<file path="config.mk">
export PLATFORM = asap7
export DESIGN_NAME = chacha_ctr_gen_flat
export DESIGN_NICKNAME = d
export VERILOG_FILES = /design/src/rtl/chacha_pkg.sv /design/src/rtl/chacha_ctr_gen_if.sv /design/src/rtl/chacha_ctr_gen.sv /design/src/flat_wrapper.sv
export SDC_FILE = /design/constraint.sdc
export NUM_CORES = 1
export LEC_CHECK = 0
export ABC_AREA = 1
export BUFFER_PORTS_ARGS = -buffer_cell BUFx2_ASAP7_75t_R
export CORE_UTILIZATION = 58
export CORNER = BC
export DETAILED_ROUTE_END_ITERATION = 8
export GPL_TIMING_DRIVEN = 1
export HOLD_SLACK_MARGIN = 10.0
export PLACE_DENSITY = 0.83
export SYNTH_ARGS = -nofsm -noshare
export SYNTH_HDL_FRONTEND = slang
export SYNTH_SLANG_ARGS = --single-unit
</file>
<file path="constraint.sdc">
# times in ps, capacitances in fF
create_clock -name clk -period 290 [get_ports clk]
set_clock_uncertainty 15 [all_clocks]
set_input_delay 43.5 -clock clk [delete_from_list [all_inputs] [get_ports clk]]
set_output_delay 43.5 -clock clk [all_outputs]
set_load 1 [all_outputs]
</file>
<file path="src/rtl/chacha_pkg.sv">
`default_nettype none
// ============================================================================
//  Module      : chacha_pkg
//  Description : Shared types and constants for the ChaCha block-counter
//                generator and its neighbours.
//                  ctr_state_t        - counter generator state encoding
//                  CHACHA_CTR_W_IETF  - 32-bit block counter (RFC 8439)
//                  CHACHA_CTR_W_ORIG  - 64-bit block counter (original ChaCha)
//  Revision    : 1.0 - initial release
// ============================================================================
package chacha_pkg;

    typedef enum logic [1:0] {
        CTR_IDLE = 2'd0,
        CTR_RUN  = 2'd1,
        CTR_EXH  = 2'd2
    } ctr_state_t;

    localparam int CHACHA_CTR_W_IETF = 32;
    localparam int CHACHA_CTR_W_ORIG = 64;

endpackage : chacha_pkg
`default_nettype wire

</file>
<file path="src/rtl/chacha_ctr_gen_if.sv">
`default_nettype none
// ============================================================================
//  Module      : chacha_ctr_gen_if
//  Description : Valid/ready counter-group channel from the counter generator
//                to the ChaCha block-function core(s).
//                  ctr_valid  - producer has a legal, unissued group
//                  ctr_ready  - consumer accepts the group this cycle
//                  ctr_lanes  - LANES counters, lane i at [i*CTR_W +: CTR_W]
//                Modports: master (generator side), slave (core side).
//  Revision    : 1.0 - initial release
// ============================================================================
interface chacha_ctr_gen_if #(
    parameter int CTR_W = 32,
    parameter int LANES = 1
);
    logic                   ctr_valid;
    logic                   ctr_ready;
    logic [LANES*CTR_W-1:0] ctr_lanes;

    modport master (
        output ctr_valid,
        output ctr_lanes,
        input  ctr_ready
    );

    modport slave (
        input  ctr_valid,
        input  ctr_lanes,
        output ctr_ready
    );
endinterface : chacha_ctr_gen_if
`default_nettype wire

</file>
<file path="src/rtl/chacha_ctr_gen.sv">
`default_nettype none
// ============================================================================
//  Module      : chacha_ctr_gen
//  Description : ChaCha block-counter generator. Issues groups of LANES
//                consecutive block counters (base, base+1, ...) over a
//                valid/ready channel and refuses to reuse a counter: in
//                WRAP_MODE=0 it stops and flags exhaustion at the end of the
//                counter space, in WRAP_MODE=1 it wraps modulo 2^CTR_W.
//  Ports       : clk           - clock
//                reset         - synchronous active-high reset
//                enable        - 0 pauses issue, state held
//                load_en       - load load_value as new base (new session)
//                load_value    - initial block counter
//                ctr           - counter channel (master modport)
//                exhausted     - counter space used up, sticky until load
//                blocks_issued - counters issued since last load (saturating)
//  Revision    : 1.0 - initial release
// ============================================================================
module chacha_ctr_gen
    import chacha_pkg::*;
#(
    parameter int CTR_W     = 32,
    parameter int LANES     = 1,
    parameter int WRAP_MODE = 0,
    parameter int CNT_W     = 32
) (
    input  wire logic             clk,
    input  wire logic             reset,
    input  wire logic             enable,
    input  wire logic             load_en,
    input  wire logic [CTR_W-1:0] load_value,
    chacha_ctr_gen_if.master      ctr,
    output logic                  exhausted,
    output logic [CNT_W-1:0]      blocks_issued
);

    // ------------------------------------------------------------------------
    // Elaboration checks
    // ------------------------------------------------------------------------
    generate
        if (!(LANES == 1 || LANES == 2 || LANES == 4 || LANES == 8)) begin : g_chk_lanes
            $error("chacha_ctr_gen: LANES must be 1, 2, 4 or 8");
        end
        if (!(CTR_W == CHACHA_CTR_W_IETF || CTR_W == CHACHA_CTR_W_ORIG)) begin : g_chk_ctr_w
            $error("chacha_ctr_gen: CTR_W must be 32 or 64");
        end
    endgenerate

    // Highest base whose whole group still fits in the counter space:
    // 2^CTR_W - LANES. Held in CTR_W+1 bits so base+LANES cannot overflow
    // silently when deciding legality.
    localparam logic [CTR_W:0] C_SPACE     = {1'b1, {CTR_W{1'b0}}};
    localparam logic [CTR_W:0] C_LAST_BASE = C_SPACE - (CTR_W+1)'(LANES);
    localparam logic [CTR_W:0] C_LANES_EXT = (CTR_W+1)'(LANES);
    localparam logic [CNT_W:0] C_LANES_CNT = (CNT_W+1)'(LANES);

    // ------------------------------------------------------------------------
    // Registers
    // ------------------------------------------------------------------------
    ctr_state_t        r_state;
    ctr_state_t        w_state_nxt;
    logic [CTR_W-1:0]  r_base;
    logic [CNT_W-1:0]  r_blocks;

    // ------------------------------------------------------------------------
    // Datapath helpers
    // ------------------------------------------------------------------------
    logic              w_xfer;
    logic [CTR_W:0]    w_next_base_ext;
    logic              w_next_legal;
    logic              w_load_legal;
    logic [CNT_W:0]    w_blk_sum;
    logic [CNT_W-1:0]  w_blk_sat;

    assign w_xfer          = ctr.ctr_valid & ctr.ctr_ready;
    assign w_next_base_ext = {1'b0, r_base} + C_LANES_EXT;
    assign w_next_legal    = (w_next_base_ext <= C_LAST_BASE);
    assign w_load_legal    = ({1'b0, load_value} <= C_LAST_BASE);

    // Saturating statistic: a carry out of CNT_W bits clamps to all ones.
    assign w_blk_sum = {1'b0, r_blocks} + C_LANES_CNT;
    assign w_blk_sat = w_blk_sum[CNT_W] ? {CNT_W{1'b1}} : w_blk_sum[CNT_W-1:0];

    // ------------------------------------------------------------------------
    // FSM: state register
    // ------------------------------------------------------------------------
    always_ff @(posedge clk) begin
        if (reset) begin
            r_state <= CTR_IDLE;
        end else begin
            r_state <= w_state_nxt;
        end
    end

    // ------------------------------------------------------------------------
    // FSM: next state
    // ------------------------------------------------------------------------
    always_comb begin
        w_state_nxt = r_state;
        if (load_en) begin
            // A load always starts a fresh session; only an out-of-space
            // start value in stop mode lands directly in exhaustion.
            if ((WRAP_MODE != 0) || w_load_legal) begin
                w_state_nxt = CTR_RUN;
            end else begin
                w_state_nxt = CTR_EXH;
            end
        end else if (w_xfer && (WRAP_MODE == 0) && !w_next_legal) begin
            w_state_nxt = CTR_EXH;
        end
    end

    // ------------------------------------------------------------------------
    // FSM: outputs (registered state only, no path from ctr_ready)
    // ------------------------------------------------------------------------
    always_comb begin
        ctr.ctr_valid = (r_state == CTR_RUN) & enable;
        exhausted     = (WRAP_MODE == 0) && (r_state == CTR_EXH);
    end

    // ------------------------------------------------------------------------
    // Base counter and issue statistic
    // ------------------------------------------------------------------------
    always_ff @(posedge clk) begin
        if (reset) begin
            r_base   <= '0;
            r_blocks <= '0;
        end else if (load_en) begin
            // Load wins over a coincident transfer: the consumer still takes
            // the old group, but its count is dropped with the old session.
            r_base   <= load_value;
            r_blocks <= '0;
        end else if (w_xfer) begin
            // In stop mode the base freezes on the last legal group so the
            // lanes never show a reused counter.
            if ((WRAP_MODE != 0) || w_next_legal) begin
                r_base <= w_next_base_ext[CTR_W-1:0];
            end
            r_blocks <= w_blk_sat;
        end
    end

    assign blocks_issued = r_blocks;

    // ------------------------------------------------------------------------
    // Lane adders: lane i carries base+i, wrapping modulo 2^CTR_W
    // ------------------------------------------------------------------------
    generate
        for (genvar i = 0; i < LANES; i++) begin : g_lane
            localparam logic [CTR_W-1:0] C_OFS = CTR_W'(i);
            assign ctr.ctr_lanes[i*CTR_W +: CTR_W] = r_base + C_OFS;
        end
    endgenerate

endmodule : chacha_ctr_gen
`default_nettype wire
</file>
<file path="src/flat_wrapper.sv">
// flat-port wrapper written by rule: the top's interface ports become plain ports
module chacha_ctr_gen_flat import chacha_pkg::*;
#(
    parameter int CTR_W     = 32,
    parameter int LANES     = 1,
    parameter int WRAP_MODE = 0,
    parameter int CNT_W     = 32
)
  (clk, reset, enable, load_en, load_value, exhausted, blocks_issued, ctr_ctr_valid, ctr_ctr_lanes, ctr_ctr_ready);
  chacha_ctr_gen_if #(.CTR_W(CTR_W), .LANES(LANES)) ctr_i ();
  input  wire logic clk;
  input  wire logic reset;
  input  wire logic enable;
  input  wire logic load_en;
  input  wire logic [CTR_W-1:0] load_value;
  output logic exhausted;
  output logic [CNT_W-1:0] blocks_issued;
  output wire logic [$bits(ctr_i.ctr_valid)-1:0] ctr_ctr_valid;
  output wire logic [$bits(ctr_i.ctr_lanes)-1:0] ctr_ctr_lanes;
  input wire logic [$bits(ctr_i.ctr_ready)-1:0] ctr_ctr_ready;
  assign ctr_ctr_valid = ctr_i.ctr_valid;
  assign ctr_ctr_lanes = ctr_i.ctr_lanes;
  assign ctr_i.ctr_ready = ctr_ctr_ready;
  chacha_ctr_gen #(.CTR_W(CTR_W), .LANES(LANES), .WRAP_MODE(WRAP_MODE), .CNT_W(CNT_W)) u_core (.clk(clk), .reset(reset), .enable(enable), .load_en(load_en), .load_value(load_value), .ctr(ctr_i), .exhausted(exhausted), .blocks_issued(blocks_issued));
endmodule
</file>
== Word level (Yosys, flattened, before mapping) ==
Cells that the tools add are included.

* Add/subtract/negate cells: 2
* Order comparisons: 1
* Equality and inequality tests: 2
* Muxes and demuxes: 6
* Bitwise gates (word level): 2
* Reduce and logical (&&, ||, !) cells: 7

{| class="wikitable"
|+ Operator list
! kind !! count
|-
| $mux W32 || 4
|-
| $add A32 B1 Y33 const B || 2
|-
| $le A33 B32 Y1 const B || 1
|-
| $reduce_bool A2 Y1 || 3
|-
| $and A1 B1 Y1 || 2
|-
| $eq A2 B1 Y1 const B || 1
|-
| $eq A2 B2 Y1 const B || 1
|-
| $mux W1 || 2
|-
| $reduce_and A2 Y1 || 1
|-
| $reduce_or A2 Y1 || 1
|-
| $logic_and A1 B1 Y1 || 1
|-
| $logic_not A1 Y1 || 1
|}

* Register bits: 66
* Input port bits: 37
* Word-level logic and storage cells: 24

== Longest topological paths before layout ==
Gate-level depths: netlist of the first run.

* Depth in word-level cells: 6
* Depth in mapped cells: 10
* Gate-level depth less buffers: 9

== Worst setup path before layout of the first run ==
Ideal clock, no wire load.

* Path type: register to register
* From: reg u_core.r_base[0]
* To: reg u_core.r_base[25]
* Arrival time: 211.1 ps
* Required time: 261.1 ps
* Slack: 50.0 ps
* Cell stages (with the launch flop): 10
* Clock period less this slack: 240.0 ps
* Cells stage by stage: DFFHQNx1 > NOR2x2 > NAND2x2 > NOR2x2 > NAND2x2 > OAI21x1 > NOR2x2 > BUFx12f > AOI21x1 > AOI21x1

* Word-level cells in the longest chain between the ends: 4
* Elaborated cells on any way between the ends: 7
* Those cells by class: add/sub: 1; order compare: 1; mux: 3; reduce/logical: 2

{| class="wikitable"
|+ Ends and longest elaborated chain
! item !! RTL line !! source
|-
| from (decl) || chacha_ctr_gen.sv:62 || <nowiki>logic [CTR_W-1:0] r_base;</nowiki>
|-
| from (signal assigned) || chacha_ctr_gen.sv:131 || <nowiki>r_base <= load_value;</nowiki>
|-
| from (signal assigned) || chacha_ctr_gen.sv:137 || <nowiki>r_base <= w_next_base_ext[CTR_W-1:0];</nowiki>
|-
| $add A32 B1 Y33 (*) || chacha_ctr_gen.sv:76 || <nowiki>assign w_next_base_ext = {1'b0, r_base} + C_LANES_EXT;</nowiki>
|-
| $le A33 B32 Y1 or $mux W32 (tied branches) || chacha_ctr_gen.sv:77, chacha_ctr_gen.sv:136 ||
|-
| $reduce_bool A2 Y1 (no source line) or $mux W32 (tied branches) || -- ||
|-
| $reduce_and A2 Y1 (no source line) or $mux W32 (tied branches) || -- ||
|}

Every way passes the cells marked *; elsewhere a longest branch is shown, timed or not. The select of a mux whose other input is x is not followed.
A chain may end at the register's enable or synchronous reset.

== Worst setup path after layout of the first run ==
* From: reg u_core.r_base[0]
* To: reg u_core.r_base[31]

The elaborated chain is that of the path after synthesis.

==> summary.md, run 1 <==
| Metric | Value |
|---|---|
| Post-route ant nets | `0` |
| WP buf/inv | `2` |
| F_max | `3.80 GHz` |
| Worst Reg-to-Reg Cells | `10` |
| DR WL/cell | `1.80 um` |
| Seq cells post-synth | `66` |
| Vias in the first global route | `5641` |
| CTS tree | `done` |
| HP Class | `in2reg` |
| Synth warnings | `1` |
| Leakage | `54.0 nW` |
| Final hold viol count | `0` |
| Core Footprint | `129 um^2` |
| IO buf count | `102` |
| PwrDens | `8770 nW/um^2` |
| Status | `finished, final reports clean` |
| Via/cell ratio | `6.63` |
| Wl on M2 | `617 um` |
| Arr. time, crit path | `289 ps` |
| Area after DPL | `85.1 um^2` |
| WP data required | `316 ps` |
| Placer Congestion | `0.591` |
| Crit path max fanout | `17` |
| Cells along the critical path | `NOR2x2, NAND2x2, NOR2x2, NAND2x2, OAI21x1, NAND2x2, BUFx3, OAI21x1, AOI21x1, BUFx2` |
| Dpl ws | `34.8 ps` |
| Post-layout util | `69.1%` |
| Top cells by area, synth | `DFFHQNx1 25%, NOR2x1 14%, AOI21x1 13%` |
| # setup viols final | `0` |
| Crit-path max cell delay | `56 ps` |
| Post-route cell area | `89.3 um^2` |
| Postcts setup bufs | `0` |
| Routed length on M4 | `195 um` |
| H-tree depth | `3` |
| Sequential power share | `47.6%` |
| M3 routed WL | `730 um` |
| Initial DRC count | `59` |
| Worst slew pin tran | `96.3 ps` |
| Drt first pass iters | `4` |
| Die ar. | `181 um^2` |
| CTS Buffer Depth | `2` |
| Min Hold Slack | `15.4 ps` |
| Worst skew pair latency | `47 ps` |
| Reg clk slew, reported paths | `16 ps` |
| Most frequent cells after synthesis | `123 x NOR2x1, 87 x NAND2x1, 86 x AOI21x1` |
| Tmin final | `263 ps` |
| Maximum vdd drop | `4.15 mV` |
| Row count | `42` |
| Yosys top cell by area | `DFFHQNx1` |
| Worst setup margin | `26.6 ps` |
| Tot Pwr | `0.783 mW` |
| Grt total ovfl | `0` |
| Tcrit/Tclk final | `90.8%` |
| Detailed Place HPWL | `1.29 mm` |
| Crit Path Class | `reg2reg` |
| Top-area cell type share of the netlist area | `25.3%` |
| RSZ-0062 raised after global routing | `false` |
| Fin Setup TNS | `0 ps` |
| Net Sw Frac | `27.0%` |
| Clock power frac | `35.7%` |
| Cts hold-fix bufs | `31` |
| Avg Inst Size Synth | `0.114 um^2` |
| Hold worst-path end | `u_core.blocks_issued[15]` |
| Post-Syn Area | `76.0 um^2` |
| Max-cap check violation count | `0` |
| Fin cells | `890` |
| Crit path capture type | `flop` |
| Cell Int Power | `0.572 mW` |
| Critical register-to-register path endpoint | `u_core.r_base[31]` |
| I/O pin total | `103` |
| Share of cells above drive strength 1 | `36.7%` |
| Clock Sink Count | `66` |
| CP delay by family, top | `simple AND/OR/NAND/NOR gates` |
| Flop2flop setup slack | `27 ps` |
| Startpoint types | `flop` |
| CTS Buf Count | `9` |
| Critical Path Most Common Cell | `NAND2x2` |
| Largest net degree at the start of global routing | `25` |
| Hold Path Origin | `ctr_ctr_ready` |
| Final wirelength | `1.60 mm` |
| Tot GR Track Use | `11.2%` |
| Ys flop type | `DFFHQNx1` |
| Count of pins over their slew limit | `0` |
| Fin nets | `838` |
| Initial Util | `58.8%` |
| Asr flop ratio synth | `0%` |
| Root Buffer | `BUFx4` |
| Antenna Cells | `0` |
| Die Ht | `13.4 um` |
| Highest-delay cell along the critical path | `DFFHQNx1` |
| Slew margin rel. | `69.9%` |
| First-pass GRT wire length | `2.60 mm` |
| Synthesis-to-finish area growth | `17.5%` |
| Reg-to-Reg Start | `u_core.r_base[0]` |
| Synth unique cells | `25` |
| Die Span X | `13.4 um` |
| Post-synthesis sequential area ratio | `25.3%` |
| Combinational share of power | `16.6%` |
| CTS resizes | `0` |
| Vias | `5897` |
| # DRC | `0` |
| Inst Count DP | `842` |
| WHS Path Cells | `4` |
| Synth Instances | `664` |
| Top sig layer | `M5` |
| Synthesized net count | `701` |
| Top-count cell post-synth | `NOR2x1` |
| Switching Power | `0.211 mW` |
-- flip-flops by register name, indices dropped and copies added (netlist names) --
signal                flops
u_core.r_base            32
u_core.blocks_issued     32
u_core.r_state            2
-- worst register-to-register path: stages, from the launching register on --
cell and delay, ps:
DFFHQNx1 56, NOR2x2 20, NAND2x2 21, NOR2x2 22
NAND2x2 19, OAI21x1 22, NAND2x2 15, BUFx3 30
OAI21x1 14, AOI21x1 10, BUFx2 14
-- metal layers --
metal | global-route usage, % | up-vias
M2 | 26.2 | 3041
M3 | 21.4 | 417
M1 | - | 2362
M4 | 3.20 | 77
M6 | 0 | 0
M7 | 0 | -
M5 | 3.74 | 0
-- power by group through the flow --
stage / sequential, mW / clock [mW] / combinational (mW)
after floorplan: 0.383 / 0 / 0.0906
after global placement: 0.385 / 0 / 0.119
after detailed placement: 0.385 / 0 / 0.120
after CTS: 0.373 / 0.281 / 0.130
after global routing: 0.374 / 0.292 / 0.136
final: 0.373 / 0.280 / 0.130
-- cell usage in the layout (no fill, tap or decap), types with 5 or more instances in the layout --
cell type    n
INVx1       79
OA21x2      25
AND3x1       8
OR2x2       27
OR4x1        6
AO21x1      12
BUFx4        9
NAND2x1     87
BUFx2      136
AOI21x1     86
NAND3x1      9
OAI21x1     21
NOR3x1       7
DFFHQNx1    66
AND2x2      45
NAND2x2      5
XOR2x2      27
BUFx3       10
NOR2x1     123
-- layout make-up --
type	instances	area, um^2
Multi-Input combinational cell	499	51.4
Inverter	80	3.51
Sequential cell	66	19.2
Tap cell	84	2.45
Fill cell	715	39.9
Timing Repair Buffer	145	10.8
Clock buffer	16	1.88
-- worst max path at each step --
stage / start / end / slack [ps] / cells past startpoint
6_report: u_core.r_base[0] / u_core.r_base[31] / 27 / 10
5_1_grt: u_core.r_base[0] / u_core.r_base[31] / 19 / 10
4_1_cts: u_core.r_base[0] / u_core.r_base[31] / 30 / 10
3_5_place_dp: u_core.r_base[0] / u_core.r_base[25] / 35 / 9
3_3_place_gp: u_core.r_base[0] / u_core.r_base[28] / 39 / 9
2_1_floorplan: u_core.r_base[0] / u_core.r_base[25] / 50 / 9
-- kinds of logic after synthesis --
| group | Yosys count | share of synthesized area (%) |
|---|---|---|
| buffers and inverters | 99 | 7.06 |
| xor gates and xnor gates | 27 | 5.70 |
| AOI/OAI and AO/OA | 147 | 21.8 |
| and+or+nand+nor | 325 | 40.1 |
| DFF | 66 | 25.3 |
(Power assumes the default switching activity.)
==> run 2: changes to the inputs <==
Clock period 290 ps to 295 ps, I/O delays scaled along.
==> summary.md, run 2 (synthesis gave the netlist of run 1 again) <==
| Metric | Value |
|---|---|
| Inst Count DP | `842 (unchanged)` |
| Crit path capture type | `flop` |
| Synthesis-to-finish area growth | `17.2%` |
| Leakage | `53.7 nW (-0.40%)` |
| Initial DRC count | `64 (+8.5%)` |
| Vias | `5888 (-0.15%)` |
| Placer Congestion | `0.592 (+0.17%)` |
| Tmin final | `265 ps (+1.30 ps)` |
| Reg clk slew, reported paths | `17 ps (+2 ps)` |
| H-tree depth | `3 (unchanged)` |
| Fin nets | `838 (unchanged)` |
| Max-cap check violation count | `0 (unchanged)` |
| # DRC | `0 (unchanged)` |
| Most common cell after layout, fill and taps aside | `BUFx2` |
| Fin cells | `890 (unchanged)` |
| Post-route ant nets | `0 (unchanged)` |
| PwrDens | `8380 nW/um^2 (-4.5%)` |
| Row count | `42 (unchanged)` |
| Critical Path Most Common Cell | `NAND2x2` |
| Final wirelength | `1.61 mm (+0.37%)` |
| Crit path max fanout | `20 (+3)` |
| Clock Sink Count | `66 (unchanged)` |
| Highest-delay cell along the critical path | `DFFHQNx1` |
| Cts hold-fix bufs | `32 (+3.2%)` |
| Crit Path Class | `reg2reg` |
| DR WL/cell | `1.81 um (+0.37%)` |
| CTS resizes | `0 (unchanged)` |
| # setup viols final | `0 (unchanged)` |
| IO buf count | `102 (unchanged)` |
| Startpoint types | `flop` |
| Count of pins over their slew limit | `0 (unchanged)` |
| Largest net degree at the start of global routing | `21 (-16%)` |
| Crit-path max cell delay | `56 ps (about the same)` |
| Flop2flop setup slack | `30 ps (+4 ps)` |
| Grt total ovfl | `0 (unchanged)` |
| Final hold viol count | `0 (unchanged)` |
| Reg-to-Reg Start | `u_core.r_base[0]` |
| Die Ht | `13.4 um (unchanged)` |
| RSZ-0062 raised after global routing | `false` |
| Vias in the first global route | `5671 (+0.53%)` |
| HP Class | `in2reg` |
| Crit path launch | `u_core.r_base[0]` |
| Postcts setup bufs | `0 (unchanged)` |
| Status | `finished, final reports clean` |
| Share of cells above drive strength 1 | `36.7% (unchanged)` |
| Drt first pass iters | `4 (unchanged)` |
| Die Span X | `13.4 um (unchanged)` |
| Post-route cell area | `89.1 um^2 (-0.23%)` |
| Tcrit/Tclk final | `89.7% (-1.1 points)` |
| Slew margin rel. | `68.6% (-1.3 points)` |
| CTS tree | `done` |
| Core Footprint | `129 um^2 (unchanged)` |
| CTS Buffer Depth | `2 (unchanged)` |
| Area after DPL | `85.1 um^2 (unchanged)` |
| Worst slew pin tran | `100 ps (+4.07 ps)` |
| First-pass GRT wire length | `2.60 mm (+0.31%)` |
| Maximum vdd drop | `2.95 mV (-29%)` |
| Worst Reg-to-Reg Cells | `10 (unchanged)` |
| Critical register-to-register path endpoint | `u_core.r_base[12]` |
| CTS Buf Count | `9 (unchanged)` |
| WHS Path Cells | `3 (-1)` |
| Fin Setup TNS | `0 ps (unchanged)` |
| Hold worst-path end | `u_core.r_base[31]` |
| Via/cell ratio | `6.62 (-0.15%)` |
| Cells along the critical path | `NOR2x2, NAND2x2, NOR2x2, NAND2x2, OAI21x1, NAND2x2, BUFx3, OR2x2, AOI21x1, BUFx2` |
| # fillers | `686 (-4.1%)` |
| F_max | `3.78 GHz (-0.49%)` |
| Arr. time, crit path | `296 ps (+7 ps)` |
| Antenna Cells | `0 (unchanged)` |
| Initial Util | `58.8% (unchanged)` |
| WP data required | `326 ps (+11 ps)` |
| Die ar. | `181 um^2 (unchanged)` |
| Root Buffer | `BUFx4` |
| Tot GR Track Use | `11.2% (+0.042 points)` |
| Detailed Place HPWL | `1.28 mm (-0.33%)` |
| Commonest non-fill, non-tap cells in the layout | `137 x BUFx2, 123 x NOR2x1, 87 x NAND2x1, 86 x AOI21x1, 79 x INVx1` |
| Worst skew pair latency | `47 ps (about the same)` |
| Hold Path Origin | `load_en` |
| I/O pin total | `103 (unchanged)` |
-- run 2: cell types whose count changed in the layout (fill, tap and decap cells not counted), sizes merged --
cell | before | now
INV | 80 | 81
BUF | 161 | 160
-- run 2: stage by stage --
step | power (mW) | setup slack (ps) | hold slack [ps] | utilization (%)
finish | 0.747 | 30.3 | 11.0 | 68.9
floorplan | 0.465 | 55.0 | 28.5 | -
detailed placement | 0.496 | 39.2 | 31.1 | 65.8
global placement | 0.495 | 43.9 | 29.3 | 65.8
global route | 0.765 | 21.6 | 10.3 | 68.9
CTS | 0.747 | 33.6 | 10.3 | 68.9
-- run 2: layer usage --
metal | vias to the layer above | wire length, um | track usage [%]
M1 | 2362 | - | -
M2 | 3103 | 642 | 26.6
M3 | 353 | 734 | 21.5
M4 | 70 | 171 | 3.02
M5 | 0 | 60 | 3.64
M6 | 0 | 0 | 0
M7 | - | 0 | 0
-- run 2: report_power, final --
part	internal, mW	total [mW]	switching (mW)
combinational	0.0625	0.127	0.0649
sequential	0.348	0.367	0.0182
clock	0.126	0.253	0.126
-- run 2: area by class of cell --
type	instances	area, um^2	share of cell area (%)
Clock buffer	15	1.60	1.80
Clock inverter	1	0.0729	0.0818
Inverter	80	3.51	3.95
Multi-Input combinational cell	499	51.4	57.7
Sequential cell	66	19.2	21.6
Tap cell	84	2.45	2.75
Timing Repair Buffer	145	10.8	12.1
-- run 2: worst max-delay path, delay by kind of cell (launching register included) --
| kind | cells | cell delay (ps) |
|---|---|---|
| buffers and inverters | 2 | 45 |
| AND/OR/NAND/NOR | 6 | 115 |
| AO/OA/AOI/OAI | 2 | 29 |
| flip-flops | 1 | 56 |
-- run 2: how the worst max path moves through the flow --
stage / end / cells past startpoint / slack, ps
floorplan: u_core.r_base[25] / 9 / 55
global placement: u_core.r_base[10] / 9 / 44
detailed placement: u_core.r_base[10] / 9 / 39
CTS: u_core.r_base[12] / 10 / 34
global route: u_core.r_base[12] / 10 / 22
finish: u_core.r_base[12] / 10 / 30
==> run 3: changes to the inputs <==
Settings changed: GPL_TIMING_DRIVEN 1 to 0, PLACE_DENSITY 0.83 to 0.81.
==> summary.md, run 3 (synthesis gave the netlist of run 1 again) <==
| Metric | Value |
|---|---|
| Status | `finished, final reports clean` |
| Arr. time, crit path | `293 ps (-3 ps)` |
| # DRC | `0 (unchanged)` |
| Max-cap check violation count | `0 (unchanged)` |
| F_max | `3.67 GHz (-2.9%)` |
| CTS resizes | `0 (unchanged)` |
| Leakage | `55.3 nW (+2.9%)` |
| Tmin final | `273 ps (+7.93 ps)` |
| Inst Count DP | `848 (+0.71%)` |
| DR WL/cell | `1.89 um (+4.3%)` |
| Initial Util | `58.8% (unchanged)` |
| WP buf/inv | `1 (-1)` |
| IO buf count | `100 (-2.0%)` |
| Final wirelength | `1.69 mm (+5.0%)` |
| Crit Path Class | `reg2reg` |
| Via/cell ratio | `6.62 (+0.12%)` |
| Post-route ant nets | `0 (unchanged)` |
| Min Hold Slack | `12.3 ps (+1.32 ps)` |
| Cells along the critical path | `NOR2x2, NAND2x2, NOR2x2, NAND2x2, OAI21x1, NOR2x2, BUFx12f, AOI21x1, AOI21x1` |
| Share of cells above drive strength 1 | `37.2% (+0.47 points)` |
| Fin Setup TNS | `0 ps (unchanged)` |
| Grt total ovfl | `0 (unchanged)` |
| Fin nets | `844 (+0.72%)` |
| Critical Path Most Common Cell | `NOR2x2` |
| Crit path capture type | `flop` |
| Initial DRC count | `56 (-13%)` |
| Slew margin rel. | `71.7% (+3.1 points)` |
| Dpl ws | `32.5 ps (-6.77 ps)` |
| Vias in the first global route | `5660 (-0.19%)` |
| Worst skew pair latency | `47 ps (about the same)` |
| Worst setup margin | `22.3 ps (-7.93 ps)` |
| Die Ht | `13.4 um (unchanged)` |
| CTS Buffer Depth | `2 (unchanged)` |
| Count of pins over their slew limit | `0 (unchanged)` |
| Clock Sink Count | `66 (unchanged)` |
| Tcrit/Tclk final | `92.4% (+2.7 points)` |
| Detailed Place HPWL | `1.35 mm (+5.2%)` |
| RSZ-0062 raised after global routing | `false` |
| Startpoint types | `flop` |
| Root Buffer | `BUFx4` |
| Worst slew pin tran | `90.5 ps (-9.81 ps)` |
| H-tree depth | `3 (unchanged)` |
| Tot GR Track Use | `11.6% (+0.43 points)` |
| Antenna Cells | `0 (unchanged)` |
| Drt first pass iters | `3 (-1)` |
| Most common cell after layout, fill and taps aside | `BUFx2` |
| Crit path max fanout | `10 (-50%)` |
| CP delay by family, top | `simple AND/OR/NAND/NOR gates` |
| Crit-path max cell delay | `56 ps (about the same)` |
| HP Class | `in2reg` |
| Vias | `5935 (+0.80%)` |
| I/O pin total | `103 (unchanged)` |
| Synthesis-to-finish area growth | `19.1%` |
| Largest net degree at the start of global routing | `12 (-43%)` |
| Die ar. | `181 um^2 (unchanged)` |
| Highest-delay cell along the critical path | `DFFHQNx1` |
| Commonest non-fill, non-tap cells in the layout | `147 x BUFx2, 123 x NOR2x1, 87 x NAND2x1, 86 x AOI21x1, 79 x INVx1` |
| Row count | `42 (unchanged)` |
| Fin cells | `896 (+0.67%)` |
| CTS tree | `done` |
| Tot Pwr | `0.847 mW (+13%)` |
| Maximum vdd drop | `5.26 mV (+78%)` |
| Die Span X | `13.4 um (unchanged)` |
| Core Footprint | `129 um^2 (unchanged)` |
| # setup viols final | `0 (unchanged)` |
| Final hold viol count | `0 (unchanged)` |
| Reg clk slew, reported paths | `18 ps (about the same)` |
| WP data required | `315 ps (-11 ps)` |
| First-pass GRT wire length | `2.67 mm (+2.6%)` |
| PwrDens | `9350 nW/um^2 (+12%)` |
| Placer Congestion | `0.593 (+0.25%)` |
| CTS Buf Count | `9 (unchanged)` |
## run 3: cell types whose count changed in the layout (fill, tap and decap cells not counted), sizes merged
cell  before  now
BUF      160  166
## run 3: metrics by stage
step	util (%)	area, um^2
final	70.1	90.6
after global routing	70.1	90.6
after floorplan	-	76.0
after global placement	66.4	85.7
after CTS	70.1	90.6
after detailed placement	66.4	85.7
## run 3: path summary, 6_finish.rpt
path	startpoint	to	slack [ps]	cells past startpoint
setup / recovery	u_core.r_base[0]	u_core.r_base[17]	22	9
setup reg to reg	u_core.r_base[0]	u_core.r_base[17]	22	9
hold reg to reg	u_core.r_state[1]	u_core.r_state[1]	31	1
hold / removal	load_value[2]	u_core.r_base[2]	12	4
## run 3: routing by layer
layer	track usage [%]	routed length, um	up-vias
M1	-	-	2374
M2	27.8	679	3122
M3	22.4	773	367
M4	2.73	171	72
M5	3.94	66	0
M6	0	0	0
M7	0	0	-
## run 3: power by group
part	switching [mW]	internal [mW]
clock network	0.132	0.218
registers	0.0180	0.348
logic	0.0667	0.0639
## run 3: timing repair
item	4_1_cts	5_1_grt
endpoints found under the hold margin	32	0
hold buffers	32	0
setup buffers	0	0
## run 3: layout make-up
type / instances / area (um^2)
plain buffers: 19 / 1.85
clock buffers: 15 / 2.41
clock inverters: 1 / 0.0729
fillers: 723 / 38.7
inverters: 80 / 3.51
multi-input cells: 499 / 51.4
flip-flops and latches: 66 / 19.2
well taps: 84 / 2.45
repair buffers: 132 / 9.62
## run 3: worst register-to-register path, stage by stage (launching register included)
cell	delay (ps)
DFFHQNx1	56
NOR2x2	19
NAND2x2	21
NOR2x2	23
NAND2x2	20
OAI21x1	23
NOR2x2	36
BUFx12f	26
AOI21x1	13
AOI21x1	10
